$ cat config.mk
export PLATFORM = asap7
export DESIGN_NAME = multicycle_main_control
export DESIGN_NICKNAME = d
export VERILOG_FILES = /design/src/rtl/cpu_ctrl_pkg.sv /design/src/rtl/opcode_classifier.sv /design/src/rtl/multicycle_main_control.sv
export SDC_FILE = /design/constraint.sdc
export NUM_CORES = 1
export LEC_CHECK = 0
export BUFFER_PORTS_ARGS = -buffer_cell BUFx2_ASAP7_75t_R
export CAP_MARGIN = 20
export CORE_ASPECT_RATIO = 0.6
export CORE_MARGIN = 2
export CORE_UTILIZATION = 43
export CORNER = BC
export DETAILED_ROUTE_END_ITERATION = 16
export GPL_TIMING_DRIVEN = 0
export PLACE_DENSITY = 0.76
export SYNTH_ARGS = -nofsm -noshare
export SYNTH_HDL_FRONTEND = slang
export SYNTH_SLANG_ARGS = --single-unit
$ cat constraint.sdc
# times in ps, capacitances in fF
create_clock -name clk -period 240 [get_ports clk]
set_input_delay 12 -clock clk [delete_from_list [all_inputs] [get_ports clk]]
set_output_delay 12 -clock clk [all_outputs]
set_load 1 [all_outputs]
$ cat src/rtl/cpu_ctrl_pkg.sv
// cpu_ctrl_pkg: shared states, instruction classes, opcodes and ALUOp codes for the main control FSM
package cpu_ctrl_pkg;
  localparam int ALUOP_W = 2;
  localparam int OPC_W = 11;
  typedef enum logic [2:0] {S_IDLE, S_FETCH, S_DECODE, S_EXEC, S_MEM, S_WB, S_HALT} state_e;
  typedef enum logic [2:0] {C_RTYPE, C_ADDI, C_LOAD, C_STORE, C_CBZ, C_BCOND, C_B, C_ILL} iclass_e;
  localparam logic [ALUOP_W-1:0] ALUOP_ADD = 2'b00;
  localparam logic [ALUOP_W-1:0] ALUOP_PASSB = 2'b01;
  localparam logic [ALUOP_W-1:0] ALUOP_RTYPE = 2'b10;
  localparam logic [OPC_W-1:0] OPC_ADDS = 11'b10101011000;
  localparam logic [OPC_W-1:0] OPC_SUBS = 11'b11101011000;
  localparam logic [OPC_W-1:0] OPC_AND = 11'b10001010000;
  localparam logic [OPC_W-1:0] OPC_LSR = 11'b11010011010;
  localparam logic [OPC_W-1:0] OPC_LSL = 11'b11010011011;
  localparam logic [OPC_W-1:0] OPC_MUL = 11'b10011011000;
  localparam logic [OPC_W-1:0] OPC_LDUR = 11'b11111000010;
  localparam logic [OPC_W-1:0] OPC_STUR = 11'b11111000000;
  localparam logic [OPC_W-1:0] OPC_ADDI = 11'b1001000100x;
  localparam logic [OPC_W-1:0] OPC_CBZ = 11'b10110100xxx;
  localparam logic [OPC_W-1:0] OPC_BCOND = 11'b01010100xxx;
  localparam logic [OPC_W-1:0] OPC_B = 11'b000101xxxxx;
  function automatic logic sets_flags(input logic [OPC_W-1:0] opc);
    return opc == OPC_ADDS || opc == OPC_SUBS;
  endfunction
endpackage

$ cat src/rtl/opcode_classifier.sv
// opcode_classifier: combinational map from the 11-bit opcode field to an instruction class
module opcode_classifier
  import cpu_ctrl_pkg::*;
(
  input  logic [OPC_W-1:0] opcode_i,
  output iclass_e          iclass_o
);
  assign iclass_o = (opcode_i inside {OPC_ADDS, OPC_SUBS, OPC_AND, OPC_LSR, OPC_LSL, OPC_MUL}) ? C_RTYPE :
                    (opcode_i ==? OPC_ADDI)  ? C_ADDI  :
                    (opcode_i == OPC_LDUR)   ? C_LOAD  :
                    (opcode_i == OPC_STUR)   ? C_STORE :
                    (opcode_i ==? OPC_CBZ)   ? C_CBZ   :
                    (opcode_i ==? OPC_BCOND) ? C_BCOND :
                    (opcode_i ==? OPC_B)     ? C_B     : C_ILL;
endmodule

$ cat src/rtl/multicycle_main_control.sv
// multicycle_main_control: fetch/decode/exec/mem/wb sequencer driving ALUOp, datapath enables and memory handshakes
module multicycle_main_control
  import cpu_ctrl_pkg::*;
(
  input  logic               clk,
  input  logic               reset_n,
  input  logic               run,
  input  logic [31:0]        instr,
  output logic               imem_req,
  input  logic               imem_ack,
  input  logic               dmem_ack,
  input  logic               zero,
  input  logic               cond_true,
  output logic [OPC_W-1:0]   opcode_field,
  output logic [ALUOP_W-1:0] alu_op,
  output logic               reg2loc,
  output logic               alu_src,
  output logic               mem_to_reg,
  output logic               reg_write,
  output logic               dmem_req,
  output logic               mem_read,
  output logic               mem_write,
  output logic               ir_write,
  output logic               pc_write,
  output logic               pc_branch,
  output logic               flags_write,
  output logic               illegal
);
  state_e state_q, state_d;
  logic [OPC_W-1:0] ir_q, ir_d;
  logic illegal_q, illegal_d;
  iclass_e cls;
  logic fetch_s, exec_s, mem_s, wb_s;
  logic unused_instr;
  assign unused_instr = ^instr[20:0];
  opcode_classifier u_cls (.opcode_i(ir_q), .iclass_o(cls));
  always_comb begin
    state_d = state_q;
    case (state_q)
      S_IDLE:   state_d = run ? S_FETCH : S_IDLE;
      S_FETCH:  state_d = imem_ack ? S_DECODE : run ? S_FETCH : S_IDLE;
      S_DECODE: state_d = (cls == C_ILL) ? S_HALT : S_EXEC;
      S_EXEC:   state_d = (cls inside {C_RTYPE, C_ADDI}) ? S_WB :
                          (cls inside {C_LOAD, C_STORE}) ? S_MEM : S_FETCH;
      S_MEM:    state_d = !dmem_ack ? S_MEM : (cls == C_LOAD) ? S_WB : S_FETCH;
      S_WB:     state_d = S_FETCH;
      S_HALT:   state_d = S_HALT;
      default:  state_d = S_IDLE;
    endcase
  end
  assign ir_d = (fetch_s && imem_ack) ? instr[31:21] : ir_q;
  assign illegal_d = illegal_q | (state_q == S_DECODE && cls == C_ILL);
  always_ff @(posedge clk or negedge reset_n)
    if (!reset_n) begin
      state_q <= S_IDLE;
      ir_q <= '0;
      illegal_q <= 1'b0;
    end else begin
      state_q <= state_d;
      ir_q <= ir_d;
      illegal_q <= illegal_d;
    end
  assign fetch_s = state_q == S_FETCH;
  assign exec_s = state_q == S_EXEC;
  assign mem_s = state_q == S_MEM;
  assign wb_s = state_q == S_WB;
  assign opcode_field = ir_q;
  assign imem_req = fetch_s;
  assign ir_write = fetch_s && imem_ack;
  // WB keeps the EXEC ALU setup so the write-back value stays stable
  assign alu_op = ((exec_s || wb_s) && (cls inside {C_RTYPE, C_ADDI})) ? ALUOP_RTYPE :
                  (exec_s && cls == C_CBZ) ? ALUOP_PASSB : ALUOP_ADD;
  assign alu_src = mem_s || (exec_s && (cls inside {C_ADDI, C_LOAD, C_STORE})) ||
                   (wb_s && (cls inside {C_ADDI, C_LOAD}));
  assign reg2loc = exec_s && (cls inside {C_STORE, C_CBZ});
  assign mem_to_reg = wb_s && cls == C_LOAD;
  assign reg_write = wb_s;
  assign dmem_req = mem_s;
  assign mem_read = mem_s && cls == C_LOAD;
  assign mem_write = mem_s && cls == C_STORE;
  assign pc_write = wb_s || (exec_s && (cls inside {C_CBZ, C_BCOND, C_B})) ||
                    (mem_s && cls == C_STORE && dmem_ack);
  assign pc_branch = exec_s && ((cls == C_CBZ) ? zero : (cls == C_BCOND) ? cond_true : cls == C_B);
  assign flags_write = exec_s && cls == C_RTYPE && sets_flags(ir_q);
  assign illegal = illegal_q;
endmodule

# Word-level counts from Yosys, hierarchy flattened

Index checks and enable logic that the tools add are counted.

Equal/unequal tests: 25
Multiplexer cells: 19
Bitwise gates (word level): 1
Reductions and logical operators: 30

Operators by type and width:

| cell                                          | number |
|---|---|
| == test 11 bit, second input constant         | 8 |
| 2-to-1 mux 3 bit                              | 11 |
| == test 3 bit, second input constant          | 7 |
| one-hot mux 3 bit (7 select lines)            | 1 |
| logical AND 1 bit                             | 15 |
| == test 3 x 2 -> 1 bit, second input constant | 4 |
| == test 10 bit, second input constant         | 1 |
| == test 8 x 7 -> 1 bit, second input constant | 1 |
| == test 8 bit, second input constant          | 1 |
| nonzero test 2 bit                            | 4 |
| == test 3 x 1 -> 1 bit, second input constant | 2 |
| == test 6 x 3 -> 1 bit, second input constant | 1 |
| zero test 3 bit                               | 2 |
| logical OR 1 bit                              | 6 |
| nonzero test 3 bit                            | 2 |
| nonzero test 6 bit                            | 1 |
| 2-to-1 mux 1 bit                              | 5 |
| 2-to-1 mux 2 bit                              | 2 |
| bitwise OR 1 bit                              | 1 |

Register bits: 15
Input port bits: 39
Output and inout port bits: 26
Word-level logic and storage cells: 78

# Depth between registers and ports, before layout

Gate-level depths: netlist of the first run.

Depth in word-level cells: 13
Mapped depth: 7
Mapped depth without buffers: 6

# Cells and area by module

A second synthesis of the first run with hierarchy kept.

Cells, all modules: 144
Area total of the unflattened synthesis: 17.292 µm²

By module, submodules not included:

| module                  | instances | cells an instance | area each (µm²) | seq. area each (µm²) |
|---|---|---|---|---|
| multicycle_main_control | 1         | 110               | 14.172          | 5.686 |
| opcode_classifier       | 1         | 34                | 3.120           | 0.000 |

# Worst setup path after synthesis of the first run

No wires, ideal clock.

Kind: register to output
Start: register ir_q[10] (netlist: opcode_field[10])
End: output pc_write
Arrival time: 181.9 ps
Data required time: 228.0 ps
Path slack: 46.1 ps
Cell stages (with the launch flop): 7
Buffers on the path: 0
Path through: DFFASRHQNx1 INVx4 AND4x1 AND5x2 NOR2x2 AND3x2 AO221x2

Longest elaborated chain between the ends: 13
Elaborated cells between the ends (all ways): 30
Classes of those cells: eq/ne: 16; mux: 7; reduce/logical: 7

Ends and longest elaborated chain:

| element                | RTL line                      | source |
|---|---|---|
| from (decl)            | multicycle_main_control.sv:30 | `logic [OPC_W-1:0] ir_q, ir_d;` |
| from (signal assigned) | multicycle_main_control.sv:60 | `ir_q <= ir_d;` |
| == test 6 x 3 -> 1 bit | opcode_classifier.sv:14       | `(opcode_i ==? OPC_B) ? C_B : C_ILL;` |
| 2-to-1 mux 1 bit       | opcode_classifier.sv:14       |  |
| 2-to-1 mux 3 bit       | opcode_classifier.sv:13       | `(opcode_i ==? OPC_BCOND) ? C_BCOND :` |
| 2-to-1 mux 3 bit       | opcode_classifier.sv:12       | `(opcode_i ==? OPC_CBZ) ? C_CBZ :` |
| 2-to-1 mux 3 bit       | opcode_classifier.sv:11       | `(opcode_i == OPC_STUR) ? C_STORE :` |
| 2-to-1 mux 3 bit       | opcode_classifier.sv:10       | `(opcode_i == OPC_LDUR) ? C_LOAD :` |
| 2-to-1 mux 3 bit       | opcode_classifier.sv:9        | `(opcode_i ==? OPC_ADDI) ? C_ADDI :` |
| 2-to-1 mux 3 bit (*)   | opcode_classifier.sv:8        | `assign iclass_o = (opcode_i inside {OPC_ADDS, OPC_SUBS, OPC_AND, OPC_LSR, OPC_LSL, OPC_MUL}) ? C_RTYPE :` |
| == test 3 bit          | multicycle_main_control.sv:81 | `assign pc_write = wb_s \|\| (exec_s && (cls inside {C_CBZ, C_BCOND, C_B})) \|\|` |
| nonzero test 3 bit     | multicycle_main_control.sv:81 |  |
| logical AND 1 bit      | multicycle_main_control.sv:81 |  |
| logical OR 1 bit       | multicycle_main_control.sv:81 |  |
| logical OR 1 bit (*)   | multicycle_main_control.sv:81 |  |
| to (decl)              | multicycle_main_control.sv:24 | `output logic pc_write,` |

Every way passes the cells marked *; elsewhere a longest branch is shown, timed or not.

# Worst setup path in the final report of the first run

Ends and elaborated chain as after synthesis.

==> results of run 1 <==
[kinds of logic after synthesis]
logic type | share of synthesized area
and+or+nand+nor | 0.362
AOI/OAI and AO/OA | 0.199
buffers and inverters | 0.0839
DFF | 0.352
other | 0.00271
[worst max-delay path: stages, from the launching register on]
cell and delay [ps]:
DFFASRHQNx1 60, INVx4 10, AND4x1 26, AND5x2 32
NOR2x2 10, AND3x2 17, AO221x2 25, BUFx2 14
[flip-flops by register name (all words and copies together), names as in the netlist]
name and count:
illegal 1, state_q 3, opcode_field 11
[layer usage]
layer / GRT usage / vias to the layer above / wire [um]
M5: 0.0267 / 0 / 26
M6: 0 / 0 / 0
M7: 0 / - / 0
M3: 0.0852 / 123 / 176
M2: 0.119 / 769 / 177
M4: 0.0164 / 20 / 57
M1: - / 608 / -
[power by group through the flow]
stage	registers [mW]	logic (mW)	clock network, mW
3_5_place_dp	0.220	0.326	0
4_1_cts	0.211	0.360	0.0528
2_1_floorplan	0.211	0.245	0
5_1_grt	0.214	0.388	0.0557
6_report	0.211	0.371	0.0526
3_3_place_gp	0.218	0.323	0
[area by class of cell]
| class | instances | area, um2 |
|---|---|---|
| Inverter | 21 | 0.991 |
| Clock buffer | 4 | 0.292 |
| Sequential cell | 15 | 5.69 |
| Timing Repair Buffer | 66 | 4.99 |
| Tap cell | 34 | 0.991 |
| Tie cell | 15 | 0.656 |
| Multi-Input combinational cell | 90 | 9.14 |
| Buffer | 4 | 0.365 |
| Fill cell | 225 | 12.8 |
[repair_timing]
item                       4_1_cts  5_1_grt
gates resized for setup          0        3
setup buffers                    7        3
pin swaps                        5        6
hold buffers                    13        0
hold endpoints to repair        26        0
setup endpoints to repair        4        4
[cell usage in the layout (no fill, tap or decap)]
cell type     n
OAI21x1       1
AO21x1       15
OA211x2       3
OR3x1         4
INVx4         1
OA21x2        5
AO22x1        1
BUFx6f        1
AND4x1        4
DFFASRHQNx1  15
BUFx3        12
TIEHIx1      15
NOR2x1        3
AND4x2        2
NOR2x2        2
AND2x2       13
INVx1        18
AND5x2        1
OA22x2        1
AND3x2        1
AO32x1        1
AO221x2       1
AND2x4        1
INVx2         2
AOI21x1       2
OR3x2         4
AND3x1       10
AND5x1        2
OR2x2         4
OR5x1         2
NAND3x1       1
NAND2x1       5
BUFx2        61
AO221x1       1
[worst min path at each step]
| stage | slack [ps] | to |
|---|---|---|
| 5_1_grt | 0.9 | opcode_field[3] |
| 3_3_place_gp | 17 | illegal |
| 2_1_floorplan | -5 | illegal |
| 6_report | 2 | opcode_field[9] |
| 3_5_place_dp | 18 | state_q[0] |
| 4_1_cts | 2 | opcode_field[1] |
==> flow_metrics.tcl, run 1 <==
set metrics [dict create \
    outcome "completed" \
    grt_pass1_wl_um 682 \
    postRouteAntennaNets 0 \
    synth_seq_cells 15 \
    die_w_um 11.9 \
    finalWorstSetupSlack_ps 0.967 \
    power.leakage_nw 13.8 \
    drive_gt1_frac 0.535 \
    die-area_um2 104 \
    min-delay-start "instr[30]" \
    critPathKind "reg2out" \
    initial_core_util 0.450 \
    io_buffers 43 \
    combPwrFrac 0.584 \
    synth_area_um2 16.2 \
    coreArea_um2 35.9 \
    cts.sinks 15 \
    tns_ps 0 \
    grt_pass1_vias 1416 \
    cts-buffers-inserted 3 \
    period_needed_ps 239 \
    yosysTopAreaCell "DFFASRHQNx1" \
    finClkSkew_ps 2.08 \
    whs_ps 2.18 \
    power_density_nw_per_um2 27500 \
    drcViolationCount 0 \
    yosys-top-cells-count "INVx1 (18), AO21x1 (15), DFFASRHQNx1 (15)" \
    clk_path_buf_depth 2 \
    seq_area_frac_synth 0.352 \
    grt_overflow_total 0 \
    fin_crit_sh 0.996 \
    vias 1520 \
    grt_max_degree 16 \
    dr.pass1.iters 3 \
    yosys_warnings 1 \
    synth_top_cell_area_share 0.352 \
    gp_congestion 0.559 \
    syn_to_final_growth_pct 42.9 \
    r2r_slack_ps 45 \
    max_slew_margin 0.832 \
    drv_slew 0 \
    synthTopCellsByArea "DFFASRHQNx1 (35%), AO21x1 (8.1%), AND2x2 (7.0%)" \
    cp-startpoint "opcode_field[10]" \
    fmax_ghz 4.18 \
    hold_depth 3 \
    netlist_instances 131 \
    rsz0062_at_grt "true" \
    worst_pin_slew_ps 53.6 \
    routed_wl_um 439 \
    p_int_mw 0.376 \
    place_worst_setup_slack_ps 25.2 \
    htree_levels 1 \
    diodes 0 \
    fin_cells 249 \
    setup_viol 0 \
    end_kind "output port" \
    rr_startpoint "opcode_field[7]" \
    ys.flop_type "DFFASRHQNx1" \
    finalNetCount 255 \
    crit_end "pc_write" \
    grt_util_all_layers 0.0502 \
    finalPower_mw 0.635 \
    crit_arrival_ps 227 \
    io_pins 65 \
    path_clk_slew_ps 20 \
    drt-vias-per-instance 6.10 \
    reg2regPathDepth 7 \
    power.switching_mw 0.259 \
    final_hold_viol_count 0 \
    pwr-share-seq 0.333 \
    place_inst 222 \
    ir_drop_mv 5.02 \
    cts_tree "done" \
    dp_hpwl_um 353 \
    synthArstFlopShare 1.00 \
    pwr-share-clk 0.083 \
    final_area_um2 23.1 \
    synth.most_common_cell "INVx1" \
    rows 17 \
    root_buffer "BUFx2" \
    cp_max_fo 6 \
    reg2reg_to "state_q[2]" \
    drt_iter0_drc 49 \
    insertion_delay_ps 32 \
    yosysUniqueCellTypes 33 \
    cap_violations 0 \
    routedWlPerCell_um 1.76 \
    swShare 0.408 \
    syn_avg_cell_area_um2 0.123 \
    die_h_um 8.75 \
    dpl_cell_area_um2 20.9 \
    post-route-util 0.643 \
    hold_path_class "in2reg" \
    crit_path_start_kind "flip-flop" \
    worstPathRequired_ps 228 \
]
No activity file was read; power rests on OpenSTA's default activity.
==> inputs of run 2 (changes only) <==
--- a/config.mk
+++ b/config.mk
@@ -13,7 +13,9 @@
 export CORNER = BC
 export DETAILED_ROUTE_END_ITERATION = 16
 export GPL_TIMING_DRIVEN = 0
-export PLACE_DENSITY = 0.76
+export PLACE_DENSITY = 0.75
 export SYNTH_ARGS = -nofsm -noshare
 export SYNTH_HDL_FRONTEND = slang
+export SYNTH_HIERARCHICAL = 1
+export SYNTH_MINIMUM_KEEP_SIZE = 0
 export SYNTH_SLANG_ARGS = --single-unit
==> flow_metrics.tcl, run 2 <==
set metrics [dict create \
    power.switching_mw 0.298 \
    finClkSkew_ps 2.25 \
    cap_violations 0 \
    worst_pin_slew_ps 47.4 \
    routedWlPerCell_um 1.82 \
    grt_util_all_layers 0.0549 \
    diodes 0 \
    swShare 0.388 \
    grt_max_degree 16 \
    ir_drop_mv 5.99 \
    finalWorstSetupSlack_ps -61.9 \
    grt_most_used_layer "M2" \
    cts.sinks 15 \
    synth_seq_cells 15 \
    final_area_um2 26.0 \
    root_buffer "BUFx2" \
    layout_common_cells "BUFx2 (48), BUFx3 (30), INVx2 (16), DFFASRHQNx1 (15), TIEHIx1 (15)" \
    hold_path_class "in2reg" \
    violations "negative setup slack" \
    path_clk_slew_ps 20 \
    syn_avg_cell_area_um2 0.120 \
    largest_reg_flops 11 \
    grt_pass1_wl_um 783 \
    grt_overflow_total 0 \
    netlist_instances 144 \
    worstPathRequired_ps 228 \
    layout.cells.most_common "BUFx2" \
    rows 17 \
    final_hold_viol_count 0 \
    io_buffers 43 \
    cp-startpoint "opcode_field[3]" \
    pwr-share-clk 0.098 \
    fmax_ghz 3.31 \
    fin_crit_sh 1.26 \
    drt-vias-per-instance 6.39 \
    m4_usage 0.0196 \
    max_slew_margin 0.852 \
    p_int_mw 0.471 \
    insertion_delay_ps 32 \
    rr_startpoint "opcode_field[3]" \
    yosys.area_share.adder 0 \
    gp_congestion 0.572 \
    synth_comb_area_leader "simple AND/OR/NAND/NOR gates" \
    synth_compound_area_frac 0.176 \
    outcome "finished with violations" \
    whs_ps 2.97 \
    r2r_slack_ps -25 \
    cts-buffers-inserted 3 \
    dr.pass1.iters 3 \
    grt_pass1_vias 1618 \
    synth_top_cell_area_share 0.329 \
    power.leakage_nw 18.1 \
    syn_to_final_growth_pct 50.2 \
    crit_arrival_ps 290 \
    htree_levels 1 \
    yosys-top-cells-count "INVx1 (22), DFFASRHQNx1 (15), AND2x2 (11)" \
    combPwrFrac 0.656 \
    finalNetCount 278 \
    setup_viol 13 \
    use_m3 0.108 \
    end_kind "output port" \
    synth.most_common_cell "INVx1" \
    yosysTopAreaCell "DFFASRHQNx1" \
    use_m2 0.124 \
    power_density_nw_per_um2 29600 \
    die_h_um 8.91 \
    critPathKind "reg2out" \
    cts_tree "done" \
    pwr-share-seq 0.245 \
    crit_path_start_kind "flip-flop" \
    dp_hpwl_um 371 \
    die-area_um2 109 \
    die_w_um 12.2 \
    seq_area_frac_synth 0.329 \
    drive_gt1_frac 0.689 \
    synth_xor_area_frac 0.00927 \
    min-delay-start "instr[21]" \
    synthSimpleGateAreaFrac 0.351 \
    drt_iter0_drc 71 \
    routed_wl_um 496 \
    cp_max_fo 5 \
    drcViolationCount 0 \
    synthTopCellsByArea "DFFASRHQNx1 (33%), OA21x2 (5.9%), AND2x2 (5.6%)" \
    drv_slew 0 \
    initial_core_util 0.465 \
    yosysUniqueCellTypes 31 \
    synth_area_um2 17.3 \
    io_pins 65 \
    place_worst_setup_slack_ps -38.4 \
    ys.flop_type "DFFASRHQNx1" \
    clk_path_buf_depth 2 \
    period_needed_ps 302 \
    dpl_cell_area_um2 22.3 \
    post-route-util 0.698 \
    postRouteAntennaNets 0 \
    nFillCells 204 \
    vias 1739 \
    yosys_warnings 33 \
    rsz0062_at_grt "true" \
    coreArea_um2 37.2 \
    synthArstFlopShare 1.00 \
]
run 2: changes by cell type in the layout (fill, tap and decap cells not counted), moves of 8 or more:
cell,previous run,this run
AO21x2,0,8
AO21x1,15,4
INVx1,18,10
BUFx2,61,48
INVx2,2,16
BUFx3,12,30
run 2: critical path, cell delays in order (launching register included):
cell	delay [ps]
DFFASRHQNx1	44
INVx2	12
INVx2	7
OR4x1	29
OR4x1	27
OA21x2	19
OA211x2	28
BUFx6f	16
XOR2x2	24
AND4x2	25
OR3x1	12
BUFx3	12
run 2: cell type report:
| type | instances | area [um2] | share of cell area |
|---|---|---|---|
| timing repair buffer | 78 | 6.43 | 0.248 |
| multi-input combinational | 91 | 9.40 | 0.362 |
| clock buffer | 4 | 0.452 | 0.0174 |
| sequential | 15 | 5.69 | 0.219 |
| inverter | 30 | 1.74 | 0.0668 |
| buffer | 5 | 0.612 | 0.0236 |
| tap | 34 | 0.991 | 0.0382 |
| tie | 15 | 0.656 | 0.0253 |
run 2: worst paths after layout:
kind	endpoint	depth (start not counted)
setup / recovery	alu_src	11
setup reg to reg	state_q[2]	12
hold / removal	opcode_field[0]	3
hold reg to reg	illegal	1
max in group asynchronous	opcode_field[9]	3
min in group asynchronous	state_q[1]	3
run 2: per-layer routing:
metal | share of wire | routed length [um]
M5 | 0.038 | 19
M7 | 0 | 0
M6 | 0 | 0
M4 | 0.13 | 62
M3 | 0.45 | 224
M2 | 0.38 | 190
run 2: logic make-up after synthesis:
group,after synthesis
flops,15
simple gates,61
buf+inv,37
other cells,1
xor+xnor,1
compound gates,29
run 2: power by group through the flow:
stage	logic [mW]	clock network, mW	registers, mW
floorplan	0.332	0	0.184
CTS	0.488	0.0759	0.187
global placement	0.421	0	0.186
global route	0.526	0.0788	0.190
detailed placement	0.427	0	0.187
finish	0.505	0.0757	0.189
run 2: repair_timing:
| action | CTS | global route |
|---|---|---|
| hold buffers | 12 | 0 |
| setup buffers | 18 | 5 |
| gates cloned | 1 | 0 |
| pin swaps | 6 | 9 |
| endpoints found under the hold margin | 25 | 0 |
| endpoints found under the setup margin | 12 | 13 |
| gates resized for setup | 21 | 8 |
run 2: stage by stage:
step           cells  TNS, ps  power [mW]
5_1_grt          272     -609       0.795
3_3_place_gp     235     -165       0.607
6_report         272     -532       0.770
2_1_floorplan    158    -40.5       0.516
3_5_place_dp     235     -197       0.614
4_1_cts          270     -514       0.751
